<file path="src/rtl/dice_monitor_if.sv">
// Bus between a dice-display observer and whoever drives/reads it.
// The master side supplies the sampled display pins, clear and read select;
// the slave side (the monitor) returns the readout and roll status.
interface dice_monitor_if #(
    parameter int COUNT_W = 12
);
    logic [6:0]         seg_in;     // segment pattern, bit0=a .. bit6=g
    logic               dp_in;      // decimal point: low while rolling
    logic               clr;        // clear all counters
    logic [2:0]         rd_sel;     // 0=total, 1..6=face, 7=error
    logic [COUNT_W-1:0] rd_data;    // registered readout
    logic [2:0]         face_out;   // last committed face, 0 if invalid
    logic               roll_done;  // one-cycle commit pulse
    logic               busy;       // roll in progress

    modport master (
        output seg_in, dp_in, clr, rd_sel,
        input  rd_data, face_out, roll_done, busy
    );

    modport slave (
        input  seg_in, dp_in, clr, rd_sel,
        output rd_data, face_out, roll_done, busy
    );
endinterface

</file>
<file path="src/rtl/dice_monitor.sv">
// Observer for a 7-segment dice display. Synchronizes the segment and
// decimal-point pins, waits for the display to settle after the roll ends,
// decodes the shown face and keeps saturating roll histograms.
module dice_monitor #(
    parameter int COUNT_W    = 12,
    parameter int SETTLE_CYC = 16   // legal range 1..255
) (
    input  logic          wb_clk_i,
    input  logic          rst_n,
    dice_monitor_if.slave bus
);

    typedef enum logic [1:0] {
        IDLE    = 2'd0,
        ROLLING = 2'd1,
        SETTLE  = 2'd2,
        COMMIT  = 2'd3
    } state_t;

    localparam logic [7:0]         STAB_LAST = 8'(SETTLE_CYC - 1);
    localparam logic [COUNT_W-1:0] CNT_MAX   = '1;
    localparam logic [COUNT_W-1:0] CNT_ONE   = COUNT_W'(1);

    state_t             state;
    state_t             state_nx;
    logic [6:0]         seg_m;
    logic [6:0]         seg_s;
    logic               dp_m;
    logic               dp_s;
    logic [6:0]         seg_q;
    logic [7:0]         stab_cnt;
    logic [2:0]         face_q;
    logic [2:0]         bump_idx;
    logic [COUNT_W-1:0] cnt [8];    // 0=total, 1..6=faces, 7=error
    logic [COUNT_W-1:0] rd_q;
    logic               roll_done;
    logic               busy;
    logic               seg_stable;
    logic               commit_entry;

    // Map a settled segment pattern (g..a, MSB first) to a face; 0 = invalid.
    function automatic logic [2:0] decode_face(input logic [6:0] seg);
        case (seg)
            7'b0000110: return 3'd1;
            7'b1011011: return 3'd2;
            7'b1001111: return 3'd3;
            7'b1100110: return 3'd4;
            7'b1101101: return 3'd5;
            7'b1111101: return 3'd6;
            default:    return 3'd0;
        endcase
    endfunction

    assign seg_stable   = (seg_s == seg_q);
    assign commit_entry = (state == SETTLE) && (state_nx == COMMIT);
    // Invalid commits are tallied in the error slot.
    assign bump_idx     = (face_q == 3'd0) ? 3'd7 : face_q;

    // Two-flop synchronizers; dp resets high so an idle display is not a roll.
    always_ff @(posedge wb_clk_i) begin
        // NOTE: clocked state is always assigned with <= so every flop samples
        // the pre-edge values of the others, independent of statement order.
        if (!rst_n) begin
            seg_m <= '0;
            seg_s <= '0;
            dp_m  <= 1'b1;
            dp_s  <= 1'b1;
        end else begin
            seg_m <= bus.seg_in;
            seg_s <= seg_m;
            dp_m  <= bus.dp_in;
            dp_s  <= dp_m;
        end
    end

    // State register.
    always_ff @(posedge wb_clk_i) begin
        if (!rst_n) state <= IDLE;
        else        state <= state_nx;
    end

    // Next-state logic: roll starts on dp low, settles once dp is high and
    // the segments hold still for SETTLE_CYC cycles.
    always_comb begin
        // NOTE: default first, so no path through the case leaves state_nx
        // unassigned and infers a latch.
        state_nx = state;
        case (state)
            IDLE:    if (!dp_s) state_nx = ROLLING;
            ROLLING: if (dp_s)  state_nx = SETTLE;
            SETTLE: begin
                if (!dp_s)
                    state_nx = ROLLING;
                else if (seg_stable && stab_cnt == STAB_LAST)
                    state_nx = COMMIT;
            end
            COMMIT:  state_nx = IDLE;
            default: state_nx = IDLE;
        endcase
    end

    // Status outputs decoded from the current state.
    always_comb begin
        roll_done = (state == COMMIT);
        busy      = (state == ROLLING) || (state == SETTLE);
    end

    // Stability tracker: restart the count whenever the pattern moves.
    always_ff @(posedge wb_clk_i) begin
        if (!rst_n) begin
            seg_q    <= '0;
            stab_cnt <= '0;
        end else if (state == ROLLING && dp_s) begin
            seg_q    <= seg_s;
            stab_cnt <= '0;
        end else if (state == SETTLE && dp_s) begin
            if (!seg_stable) begin
                seg_q    <= seg_s;
                stab_cnt <= '0;
            end else begin
                stab_cnt <= stab_cnt + 8'd1;
            end
        end
    end

    // Latch the decoded face on the way into COMMIT so it is valid alongside
    // roll_done; the pattern equals seg_q at that point.
    always_ff @(posedge wb_clk_i) begin
        if (!rst_n)            face_q <= 3'd0;
        else if (commit_entry) face_q <= decode_face(seg_s);
    end

    // Saturating histogram counters; clear overrides a coincident commit.
    always_ff @(posedge wb_clk_i) begin
        // NOTE: these eight words are plain flops, not a RAM macro, so they
        // can and must be reset to read back 0 after reset.
        if (!rst_n || bus.clr) begin
            for (int i = 0; i < 8; i++) cnt[i] <= '0;
        end else if (state == COMMIT) begin
            if (cnt[0] != CNT_MAX)        cnt[0]        <= cnt[0] + CNT_ONE;
            if (cnt[bump_idx] != CNT_MAX) cnt[bump_idx] <= cnt[bump_idx] + CNT_ONE;
        end
    end

    // Registered readout of the selected counter.
    always_ff @(posedge wb_clk_i) begin
        if (!rst_n) rd_q <= '0;
        else        rd_q <= cnt[bus.rd_sel];
    end

    assign bus.rd_data   = rd_q;
    assign bus.face_out  = face_q;
    assign bus.roll_done = roll_done;
    assign bus.busy      = busy;

endmodule

</file>
<file path="src/flat_wrapper.sv">
// flat-port wrapper written by rule: the top's interface ports become plain ports
module dice_monitor_flat 
#(
    parameter int COUNT_W    = 12,
    parameter int SETTLE_CYC = 16                        
)
  (wb_clk_i, rst_n, bus_seg_in, bus_dp_in, bus_clr, bus_rd_sel, bus_rd_data, bus_face_out, bus_roll_done, bus_busy);
  dice_monitor_if #(.COUNT_W(COUNT_W)) bus_i ();
  input  logic wb_clk_i;
  input  logic rst_n;
  input wire logic [$bits(bus_i.seg_in)-1:0] bus_seg_in;
  input wire logic [$bits(bus_i.dp_in)-1:0] bus_dp_in;
  input wire logic [$bits(bus_i.clr)-1:0] bus_clr;
  input wire logic [$bits(bus_i.rd_sel)-1:0] bus_rd_sel;
  output wire logic [$bits(bus_i.rd_data)-1:0] bus_rd_data;
  output wire logic [$bits(bus_i.face_out)-1:0] bus_face_out;
  output wire logic [$bits(bus_i.roll_done)-1:0] bus_roll_done;
  output wire logic [$bits(bus_i.busy)-1:0] bus_busy;
  assign bus_i.seg_in = bus_seg_in;
  assign bus_i.dp_in = bus_dp_in;
  assign bus_i.clr = bus_clr;
  assign bus_i.rd_sel = bus_rd_sel;
  assign bus_rd_data = bus_i.rd_data;
  assign bus_face_out = bus_i.face_out;
  assign bus_roll_done = bus_i.roll_done;
  assign bus_busy = bus_i.busy;
  dice_monitor #(.COUNT_W(COUNT_W), .SETTLE_CYC(SETTLE_CYC)) u_core (.wb_clk_i(wb_clk_i), .rst_n(rst_n), .bus(bus_i));
endmodule
</file>
<file path="config.mk">
export PLATFORM = ihp-sg13g2
export DESIGN_NAME = dice_monitor_flat
export DESIGN_NICKNAME = d
export VERILOG_FILES = /design/src/rtl/dice_monitor_if.sv /design/src/rtl/dice_monitor.sv /design/src/flat_wrapper.sv
export SDC_FILE = /design/constraint.sdc
export NUM_CORES = 1
export LEC_CHECK = 0
export ABC_AREA = 1
export BUFFER_PORTS_ARGS = -buffer_cell sg13g2_buf_2
export CAP_MARGIN = 20
export CORE_MARGIN = 18
export CORE_UTILIZATION = 30
export CTS_BUF_LIST = sg13g2_buf_16
export DETAILED_ROUTE_END_ITERATION = 8
export PLACE_DENSITY_LB_ADDON = 0.3
export SYNTH_ARGS = -nofsm -noshare
export SYNTH_HDL_FRONTEND = slang
export SYNTH_SLANG_ARGS = --single-unit
</file>
<file path="constraint.sdc">
create_clock -name wb_clk_i -period 5.4 [get_ports wb_clk_i]
set_input_delay 0.27 -clock wb_clk_i [delete_from_list [all_inputs] [get_ports wb_clk_i]]
set_output_delay 0.27 -clock wb_clk_i [all_outputs]
set_load 0.02 [all_outputs]
</file>
==> flow_summary_export.csv, run 1 <==
group,metric,value,unit
floorplan,n_tap_cell,0,
timing,hold_violations,0,
critical_path,critPathKind,"reg2reg",
power_and_ir_drop,p_sw_frac,0.157,
yosys,syn_area,14600,sq um
cells_and_area,n_antenna_cell,0,
detailed_routing,detail_route.wl_per_cell,23.8,um
detailed_routing,via_per_inst,5.55,
timing,setup-violations-final,0,
clock_tree,cts_root_buf,"buf_16",
timing,clock_skew,0.00603,ns
power_and_ir_drop,p_clk_frac,0.537,
power_and_ir_drop,p_comb_frac,0.023,
yosys,synth_commonest_cells,"nand2_1, dfrbpq_1, nand3_1",
power_and_ir_drop,power_frac_seq,0.440,
critical_path,critPathArrivalTime,3.27,ns
power_and_ir_drop,intPower,2.80,mW
timing,min_period,3.11,ns
run_status,status,"finished with violations",
global_routing,antenna_found_initial,0,
critical_path,path_cells,"buf_1 > inv_1 > nor3_1 > nand2_1 > nand2_1 > nor3_1 > nand2_2 > nand3_1 > nor3_2 > nand4_1 > nor3_2 > nand3_1 > nand3_1 > buf_1 > inv_8 > buf_1 > nand2_1 > nand2_1",
floorplan,die_w,257,um
clock_tree,cts_resized,0,
cells_and_area,drive_gt1_frac,0.0844,
timing,worstMarginPinSlew,0.516,ns
clock_tree,cts-htree-levels,5,
critical_path,slowest_delay,0.30,ns
yosys,seq_area_frac_synth,0.482,
critical_path,worstSetupEndpointType,"register",
yosys,synth.area.top_cells,"dfrbpq_1, nand2_1, nand3_1",
floorplan,core_area,48300,sq um
clock_tree,cts_setup_buffers,0,
power_and_ir_drop,vdd_ir_drop_max,3.00,mV
yosys,synth-seq-cells,144,
clock_tree,cts.path.max_buffers,3,
timing,grt_setup_unrepaired,"no",
yosys,syn_inst,1001,
timing,slew_headroom,0.794,
timing,slew_viol_final,0,
cells_and_area,fillers,3164,
floorplan,dieArea,65900,sq um
clock_tree,tritoncts,"built",
cells_and_area,fin_util,0.367,
detailed_routing,drt_iter0_markers,330,
yosys,synth_ff_type,"dfrbpq_1",
timing,fin_tns_setup,0,ns
global_routing,grt_pass1_wl,46000,um
power_and_ir_drop,power_leakage,2000,nW
floorplan,ios,31,
floorplan,num_rows,58,
clock_tree,insertion_delay,0.29,ns
yosys,synth_cell_types,30,
cells_and_area,syn_to_final_growth,21.1,%
power_and_ir_drop,p_switching,525,uW
worst_hold_path,hp-class,"in2reg",
clock_tree,path_clk_slew,0.02,ns
global_routing,gr-total-overflow,0,
global_routing,grt_max_degree,17,
detailed_routing,drt-total-wl,29300,um
yosys,avgSynthCellArea,14.6,sq um
timing,finalCritPeriodShare,0.576,
cells_and_area,nets,1232,
run_status,failed_checks,"max-fanout violations",
detailed_routing,drc,0,
critical_path,crit_path_max_fanout,8,
critical_path,crit_top_cell,"nand2_1",
yosys,synth_top_area_share,0.482,
place,io_buffers,30,
detailed_routing,vias,6834,
timing,drv_fanout,1,
timing,fmax,0.322,GHz
power_and_ir_drop,p_per_area,188,nW/um^2
global_routing,first_global_vias,6972,
critical_path,critical-path-slowest-cell,"nand3_1",
clock_tree,cts.hold.buffers_added,0,
critical_path,start_kind,"register",
yosys,yosysWarningCount,1,
detailed_routing,dr.pass1.iters,4,
yosys,synth_top_area_cell,"dfrbpq_1",
clock_tree,cts.sinks,144,
yosys,synth.most_common_cell,"nand2_1",
place,gp_congestion,0.471,
clock_tree,cts_buffers,49,
global_routing,grt_usage,0.0602,
critical_path,crit_required,5.56,ns
place,hpwl,22500,um
floorplan,die_h,257,um
floorplan,initial_core_util,0.303,
detailed_routing,ant_nets,0,
flow_run,max_cap_viol_count,0,
[cell usage in the layout, fill, tap and decap left out, drive strengths merged]
master | synthesis | layout
nand2 | 253 | 253
dfrbpq | 144 | 144
tiehi | 1 | 144
buf | 71 | 143
inv | 106 | 122
nand3 | 119 | 119
o21ai | 79 | 79
a21oi | 59 | 59
nor2 | 57 | 57
a22oi | 27 | 27
nor3 | 21 | 21
nand2b | 13 | 13
xor2 | 12 | 12
a221oi | 11 | 11
nor2b | 10 | 10
nand4 | 6 | 6
nor4 | 5 | 5
xnor2 | 3 | 3
nand3b | 3 | 3
and2 | 1 | 1
[worst max-delay path: cells and delay by family, from the launching register on]
| family | cells | cell delay (ns) |
|---|---|---|
| buffers and inverters | 5 | 0.72 |
| DFF | 1 | 0.24 |
| and+or+nand+nor | 13 | 2.00 |
[stage by stage]
stage / instances / hold slack, ns / instance area [sq um] / setup slack [ns] / total power [mW]
finish: 1232 / 0.134 / 17700 / 2.29 / 3.33
global route: 1232 / 0.115 / 17700 / 1.96 / 3.42
CTS: 1232 / 0.121 / 17700 / 2.32 / 3.35
detailed placement: 1167 / 0.246 / 15400 / 2.32 / 1.55
global placement: 1167 / 0.246 / 15400 / 2.41 / 1.55
floorplan: 1144 / 0.241 / 15700 / 3.31 / 1.53
[layout make-up]
class	count	area, sq um	area share
clock buffers	49	2220	0.125
clock inverters	16	87.1	0.00492
inverters	106	675	0.0381
multi-input cells	679	5890	0.333
flip-flops and latches	144	7050	0.398
tie cells	144	1050	0.0590
repair buffers	94	737	0.0416
[power by group through the flow]
| stage | sequential [mW] | clock, mW | combinational [mW] |
|---|---|---|---|
| 2_1_floorplan | 1.48 | 0 | 0.0497 |
| 3_3_place_gp | 1.48 | 0 | 0.0745 |
| 3_5_place_dp | 1.48 | 0 | 0.0751 |
| 4_1_cts | 1.47 | 1.81 | 0.0754 |
| 5_1_grt | 1.47 | 1.87 | 0.0871 |
| 6_report | 1.47 | 1.79 | 0.0759 |
[per-layer routing]
metal | vias to the layer above | track usage | routed length, um
Metal3 | 122 | 0.103 | 13800
Metal4 | 0 | 0.000922 | 775
Metal2 | 3013 | 0.140 | 14700
Metal5 | - | 0 | 0
Metal1 | 3699 | - | -
[path summary, 6_finish.rpt]
kind                          startpoint                to  slack (ns)  cells past startpoint
setup / recovery  u_core.bus.face_out[1]  u_core.cnt[5][7]        2.29                     18
setup reg to reg  u_core.bus.face_out[1]  u_core.cnt[5][7]        2.29                     18
hold reg to reg          u_core.seg_m[3]   u_core.seg_s[3]        0.25                      2
hold / removal             bus_seg_in[6]   u_core.seg_m[6]        0.13                      3
[sequential cells by signal (all words and copies together), names as in the netlist]
| name | flops |
|---|---|
| u_core.dp_s | 1 |
| u_core.bus.rd_data | 12 |
| u_core.cnt | 96 |
| u_core.state | 2 |
| u_core.seg_s | 7 |
| u_core.seg_q | 7 |
| u_core.seg_m | 7 |
| u_core.dp_m | 1 |
| u_core.bus.face_out | 3 |
| u_core.stab_cnt | 8 |
[cell families (layout without fill, tap and decap cells)]
kind of cell / Yosys count / in the layout / share of synthesized area
AO/OA/AOI/OAI: 176 / 176 / 0.117
XOR/XNOR: 15 / 15 / 0.0149
buffers and inverters: 177 / 265 / 0.114
flip-flops: 144 / 144 / 0.482
other: 1 / 144 / 0.000496
AND/OR/NAND/NOR: 488 / 488 / 0.271
Note: power is estimated with default switching activity, not from simulation.
==> inputs of run 2 (changes only) <==
==> constraint.sdc (replaced) <==
create_clock -name wb_clk_i -period 2.8 [get_ports wb_clk_i]
set_input_delay 0.14 -clock wb_clk_i [delete_from_list [all_inputs] [get_ports wb_clk_i]]
set_output_delay 0.14 -clock wb_clk_i [all_outputs]
set_load 0.02 [all_outputs]
==> flow_summary_export.csv, run 2 (synthesis results as in run 1) <==
group,metric,value,unit
run_status,status,"finished with violations",
run_status,failed_checks,"max-fanout violations",
place,gp_congestion,0.460,
cells_and_area,syn_to_final_growth,23.8,%
clock_tree,cts_buffers,49,
place,place_inst,1175,
timing,worstMarginPinSlew,0.460,ns
clock_tree,cts_resized,0,
detailed_routing,detail_route.wl_per_cell,22.9,um
critical_path,reg2reg_from,"u_core.bus.face_out[0]",
worst_hold_path,min_from,"bus_clr",
cells_and_area,register_area,7050,sq um
clock_tree,cts_root_buf,"buf_16",
clock_tree,cts-htree-levels,5,
critical_path,critPathArrivalTime,2.75,ns
flow_run,max_cap_viol_count,0,
detailed_routing,via_per_inst,5.57,
global_routing,gr-total-overflow,0,
critical_path,rr_worst_depth,19,
detailed_routing,dr.pass1.iters,4,
critical_path,crit_required,2.96,ns
critical_path,start_kind,"register",
timing,setup-violations-final,0,
detailed_routing,route.metal3.wl,13700,um
critical_path,critical_path_buf_inv_count,6,
detailed_routing,drc,0,
critical_path,worstSetupEndpointType,"register",
place,place_area,15500,sq um
floorplan,die_w,257,um
timing,slew_viol_final,0,
timing,clock_skew,0.00540,ns
critical_path,reg2reg_to,"u_core.cnt[5][10]",
cells_and_area,n_antenna_cell,0,
global_routing,antenna_found_initial,0,
timing,worst_slack,0.212,ns
critical_path,path_cells,"buf_1 > nand2_1 > nor2_1 > nor2_1 > nor2b_1 > nand2_2 > nand3_1 > nor3_2 > nand4_1 > nor3_2 > nand3_1 > buf_4 > buf_1 > nand3_1 > buf_8 > inv_8 > buf_1 > nand2_1 > nand2_1",
floorplan,core_area,48300,sq um
global_routing,grt_usage,0.0582,
power_and_ir_drop,vdd_ir_drop_max,24.6,mV
clock_tree,path_clk_slew,0.02,ns
cells_and_area,regMostFlops,"u_core.cnt",
timing,fin_tns_setup,0,ns
critical_path,critical-path-slowest-cell,"dfrbpq_1",
critical_path,rrSetupSlack,0.21,ns
floorplan,n_tap_cell,0,
clock_tree,cts.sinks,144,
timing,finalCritPeriodShare,0.924,
worst_hold_path,min_to,"u_core.cnt[0][11]",
detailed_routing,wl_metal4,613,um
cells_and_area,instances_no_fill,1264,
clock_tree,cts.path.max_buffers,3,
critical_path,critPathKind,"reg2reg",
floorplan,ios,31,
cells_and_area,layout_commonest_cell,"nand2_1",
cells_and_area,drive_gt1_frac,0.0878,
detailed_routing,drt_iter0_markers,355,
power_and_ir_drop,power_leakage,1980,nW
floorplan,initial_core_util,0.303,
detailed_routing,vias,7041,
critical_path,crit_family,"simple AND/OR/NAND/NOR gates",
floorplan,die_h,257,um
place,io_buffers,30,
cells_and_area,nets,1264,
timing,grt_setup_unrepaired,"no",
global_routing,grt_pass1_wl,45000,um
worst_hold_path,hold_depth,4,
clock_tree,tritoncts,"built",
timing,min_period,2.59,ns
critical_path,slowest_delay,0.31,ns
cells_and_area,design_area,18100,sq um
timing,hold_violations,0,
critical_path,crit_path_max_fanout,7,
power_and_ir_drop,p_per_area,355,nW/um^2
worst_hold_path,hp-class,"in2reg",
timing,fmax,0.386,GHz
clock_tree,insertion_delay,0.29,ns
place,place_ws,0.0653,ns
power_and_ir_drop,p_total,6.43,mW
critical_path,cp.depth,19,
cells_and_area,final_cell_mix,"nand2_1, dfrbpq_1, tiehi",
timing,drv_fanout,1,
floorplan,num_rows,58,
global_routing,grt_max_degree,17,
global_routing,first_global_vias,6962,
detailed_routing,drt-total-wl,28900,um
place,hpwl,22000,um
cells_and_area,fillers,3129,
detailed_routing,drt-metal2-wl,14500,um
timing,slew_headroom,0.817,
cells_and_area,largest_register_ffs,96,
cells_and_area,multi_input_area,5890,sq um
floorplan,dieArea,65900,sq um
detailed_routing,ant_nets,0,
## run 2: area by class of cell
cell class	instances	area share
clock inverter	16	0.00481
inverter	106	0.0373
tie	144	0.0577
clock buffer	49	0.123
multi-input combinational	679	0.325
timing repair buffer	126	0.0625
sequential	144	0.390
## run 2: per-layer routing
| layer | track usage | vias up | part of all wire |
|---|---|---|---|
| Metal1 | - | 3764 | - |
| Metal2 | 0.133 | 3148 | 0.50 |
| Metal3 | 0.102 | 122 | 0.47 |
| Metal4 | 0.000329 | 7 | 0.021 |
| Metal5 | 0 | - | 0.0027 |
## run 2: how the worst max path moves through the flow
stage,from,to,slack [ns]
floorplan,u_core.bus.face_out[0],u_core.cnt[2][3],0.71
global placement,u_core.bus.face_out[0],u_core.cnt[5][11],0.08
detailed placement,u_core.bus.face_out[0],u_core.cnt[5][8],0.07
CTS,u_core.bus.face_out[0],u_core.cnt[5][8],0.06
global route,u_core.bus.face_out[0],u_core.cnt[5][7],0.02
finish,u_core.bus.face_out[0],u_core.cnt[5][10],0.21
## run 2: report_power, final
group	internal, mW	switching [mW]	total (mW)
logic	0.0475	0.108	0.155
registers	2.82	0.00906	2.83
clock network	2.55	0.894	3.44
total	5.42	1.01	6.43
## run 2: metrics by stage
step                hold WS (ns)   util
finish                    0.0607  0.375
global route              0.0580  0.375
CTS                       0.0389  0.371
detailed placement         0.244  0.320
global placement           0.244  0.320
floorplan                  0.223      -
## run 2: what timing repair did
item                       CTS  global route
setup buffers                0            16
hold buffers                 8             0
hold endpoints to repair     8             0
setup endpoints to repair    0            59
## run 2: worst reg2reg max path: stages (launching register included)
cell and delay (ns):
dfrbpq_1 0.31, buf_1 0.20, nand2_1 0.21, nor2_1 0.13, nor2_1 0.06, nor2b_1 0.08, nand2_2 0.05, nand3_1 0.13
nor3_2 0.13, nand4_1 0.16, nor3_2 0.18, nand3_1 0.12, buf_4 0.11, buf_1 0.09, nand3_1 0.08, buf_8 0.11
inv_8 0.03, buf_1 0.15, nand2_1 0.06, nand2_1 0.06
==> inputs of run 3 (changes only) <==
--- a/config.mk
+++ b/config.mk
@@ -12,7 +12,7 @@
 export CORE_UTILIZATION = 30
 export CTS_BUF_LIST = sg13g2_buf_16
 export DETAILED_ROUTE_END_ITERATION = 8
-export PLACE_DENSITY_LB_ADDON = 0.3
+export PLACE_DENSITY = 0.54
 export SYNTH_ARGS = -nofsm -noshare
 export SYNTH_HDL_FRONTEND = slang
 export SYNTH_SLANG_ARGS = --single-unit
==> flow_summary_export.csv, run 3 (synthesis results as in run 1) <==
group,metric,value,unit
critical_path,path_cells,"buf_1 > nand2_1 > nor2_1 > nor2_1 > nor2b_1 > nand2_2 > nand3_1 > nor3_2 > nand4_1 > nor3_2 > nand3_1 > buf_1 > nand3_1 > buf_1 > buf_1 > nand3_1 > nand2_1",
power_and_ir_drop,p_per_area,358,nW/um^2
timing,setup-violations-final,0,
global_routing,grt_pass1_wl,45400,um
critical_path,start_kind,"register",
cells_and_area,syn_to_final_growth,22.9,%
floorplan,die_w,257,um
clock_tree,cts_buffers,49,
timing,drv_fanout,1,
place,io_buffers,30,
floorplan,initial_core_util,0.303,
timing,slew_viol_final,0,
cells_and_area,final_cell_mix,"nand2_1, dfrbpq_1, tiehi",
critical_path,critPathArrivalTime,2.70,ns
worst_hold_path,hold_depth,2,
clock_tree,tritoncts,"built",
global_routing,first_global_vias,7027,
place,place_inst,1184,
cells_and_area,regMostFlops,"u_core.cnt",
worst_hold_path,min_to,"u_core.dp_m",
detailed_routing,drt-total-wl,28800,um
critical_path,crit_required,2.97,ns
clock_tree,path_clk_slew,0.02,ns
power_and_ir_drop,p_total,6.43,mW
timing,clock_skew,0.00621,ns
worst_hold_path,min_from,"bus_dp_in",
place,hpwl,22400,um
critical_path,rrSetupSlack,0.27,ns
clock_tree,cts_resized,0,
critical_path,critPathKind,"reg2reg",
timing,min_period,2.53,ns
detailed_routing,detail_route.wl_per_cell,22.9,um
critical_path,crit_path_max_fanout,7,
floorplan,ios,31,
global_routing,grt_usage,0.0589,
floorplan,core_area,48300,sq um
critical_path,slowest_delay,0.29,ns
worst_hold_path,hp-class,"in2reg",
clock_tree,cts_root_buf,"buf_16",
detailed_routing,dr.pass1.iters,4,
timing,fin_tns_setup,0,ns
place,gp_congestion,0.466,
cells_and_area,largest_register_ffs,96,
timing,grt_setup_unrepaired,"no",
global_routing,gr-total-overflow,0,
timing,fmax,0.395,GHz
critical_path,rr_worst_depth,17,
place,place_ws,0.249,ns
critical_path,critical-path-slowest-cell,"dfrbpq_1",
clock_tree,cts.path.max_buffers,3,
cells_and_area,layout_commonest_cell,"nand2_1",
clock_tree,insertion_delay,0.29,ns
floorplan,num_rows,58,
clock_tree,cts.sinks,144,
critical_path,reg2reg_to,"u_core.cnt[2][11]",
detailed_routing,drt_iter0_markers,367,
run_status,status,"finished with violations",
timing,worst_slack,0.270,ns
power_and_ir_drop,vdd_ir_drop_max,7.88,mV
detailed_routing,via_per_inst,5.50,
cells_and_area,n_antenna_cell,0,
timing,worstMarginPinSlew,0.526,ns
timing,finalCritPeriodShare,0.904,
detailed_routing,vias,6919,
power_and_ir_drop,power_leakage,1990,nW
cells_and_area,drive_gt1_frac,0.0858,
flow_run,max_cap_viol_count,0,
global_routing,grt_max_degree,17,
critical_path,worstSetupEndpointType,"register",
cells_and_area,fillers,3109,
timing,slew_headroom,0.790,
run_status,failed_checks,"max-fanout violations",
floorplan,die_h,257,um
timing,hold_violations,0,
critical_path,reg2reg_from,"u_core.bus.face_out[0]",
cells_and_area,instances_no_fill,1259,
cells_and_area,nets,1259,
detailed_routing,ant_nets,0,
clock_tree,cts-htree-levels,5,
floorplan,dieArea,65900,sq um
detailed_routing,drc,0,
global_routing,antenna_found_initial,0,
floorplan,n_tap_cell,0,
[run 3: cell types whose count changed in the layout (fill, tap and decap cells not counted), sizes merged]
cell         before  now
buf             167  163
dlygate4sd3       8    7
[run 3: critical path, delay by kind of cell (launching register included)]
| family | cells | cell delay, ns |
|---|---|---|
| and+or+nand+nor | 13 | 1.45 |
| buffers and inverters | 4 | 0.68 |
| DFF | 1 | 0.29 |
[run 3: repair_timing]
item | in CTS | in global routing
setup buffers | 0 | 3
endpoints found under the hold margin | 7 | 0
hold buffers | 7 | 0
endpoints found under the setup margin | 0 | 7
[run 3: metrics by stage]
| stage | area (sq um) | hold WS, ns | util |
|---|---|---|---|
| floorplan | 15700 | 0.223 | - |
| global placement | 15500 | 0.243 | 0.322 |
| detailed placement | 15500 | 0.247 | 0.322 |
| CTS | 18000 | 0.00581 | 0.372 |
| global route | 18000 | 0.00225 | 0.372 |
| finish | 18000 | 0.0270 | 0.372 |
[run 3: cell type report]
cell class / count / area (sq um) / area share
clock buffer: 49 / 2220 / 0.124
clock inverter: 16 / 87.1 / 0.00484
inverter: 106 / 675 / 0.0375
multi-input combinational: 679 / 5890 / 0.328
sequential: 144 / 7050 / 0.392
tie: 144 / 1050 / 0.0581
timing repair buffer: 121 / 1000 / 0.0558
[run 3: report_power, final]
| group | internal (mW) | switching [mW] |
|---|---|---|
| clock network | 2.55 | 0.893 |
| registers | 2.82 | 0.00862 |
| logic | 0.0470 | 0.108 |
[run 3: per-layer routing]
metal	GRT usage	up-vias	wire length, um
Metal5	0	-	0
Metal4	0.000658	0	507
Metal3	0.101	84	13500
Metal2	0.138	3087	14900
Metal1	-	3748	-
[run 3: worst max path at each step]
stage                                 from                end  slack, ns  cells past startpoint
finish              u_core.bus.face_out[0]  u_core.cnt[2][11]       0.27                     17
global route        u_core.bus.face_out[2]  u_core.cnt[2][11]      0.008                     18
CTS                 u_core.bus.face_out[0]  u_core.cnt[7][10]       0.24                     15
detailed placement  u_core.bus.face_out[0]  u_core.cnt[7][10]       0.25                     15
global placement    u_core.bus.face_out[0]   u_core.cnt[7][6]       0.29                     15
floorplan           u_core.bus.face_out[0]   u_core.cnt[2][3]       0.71                     20
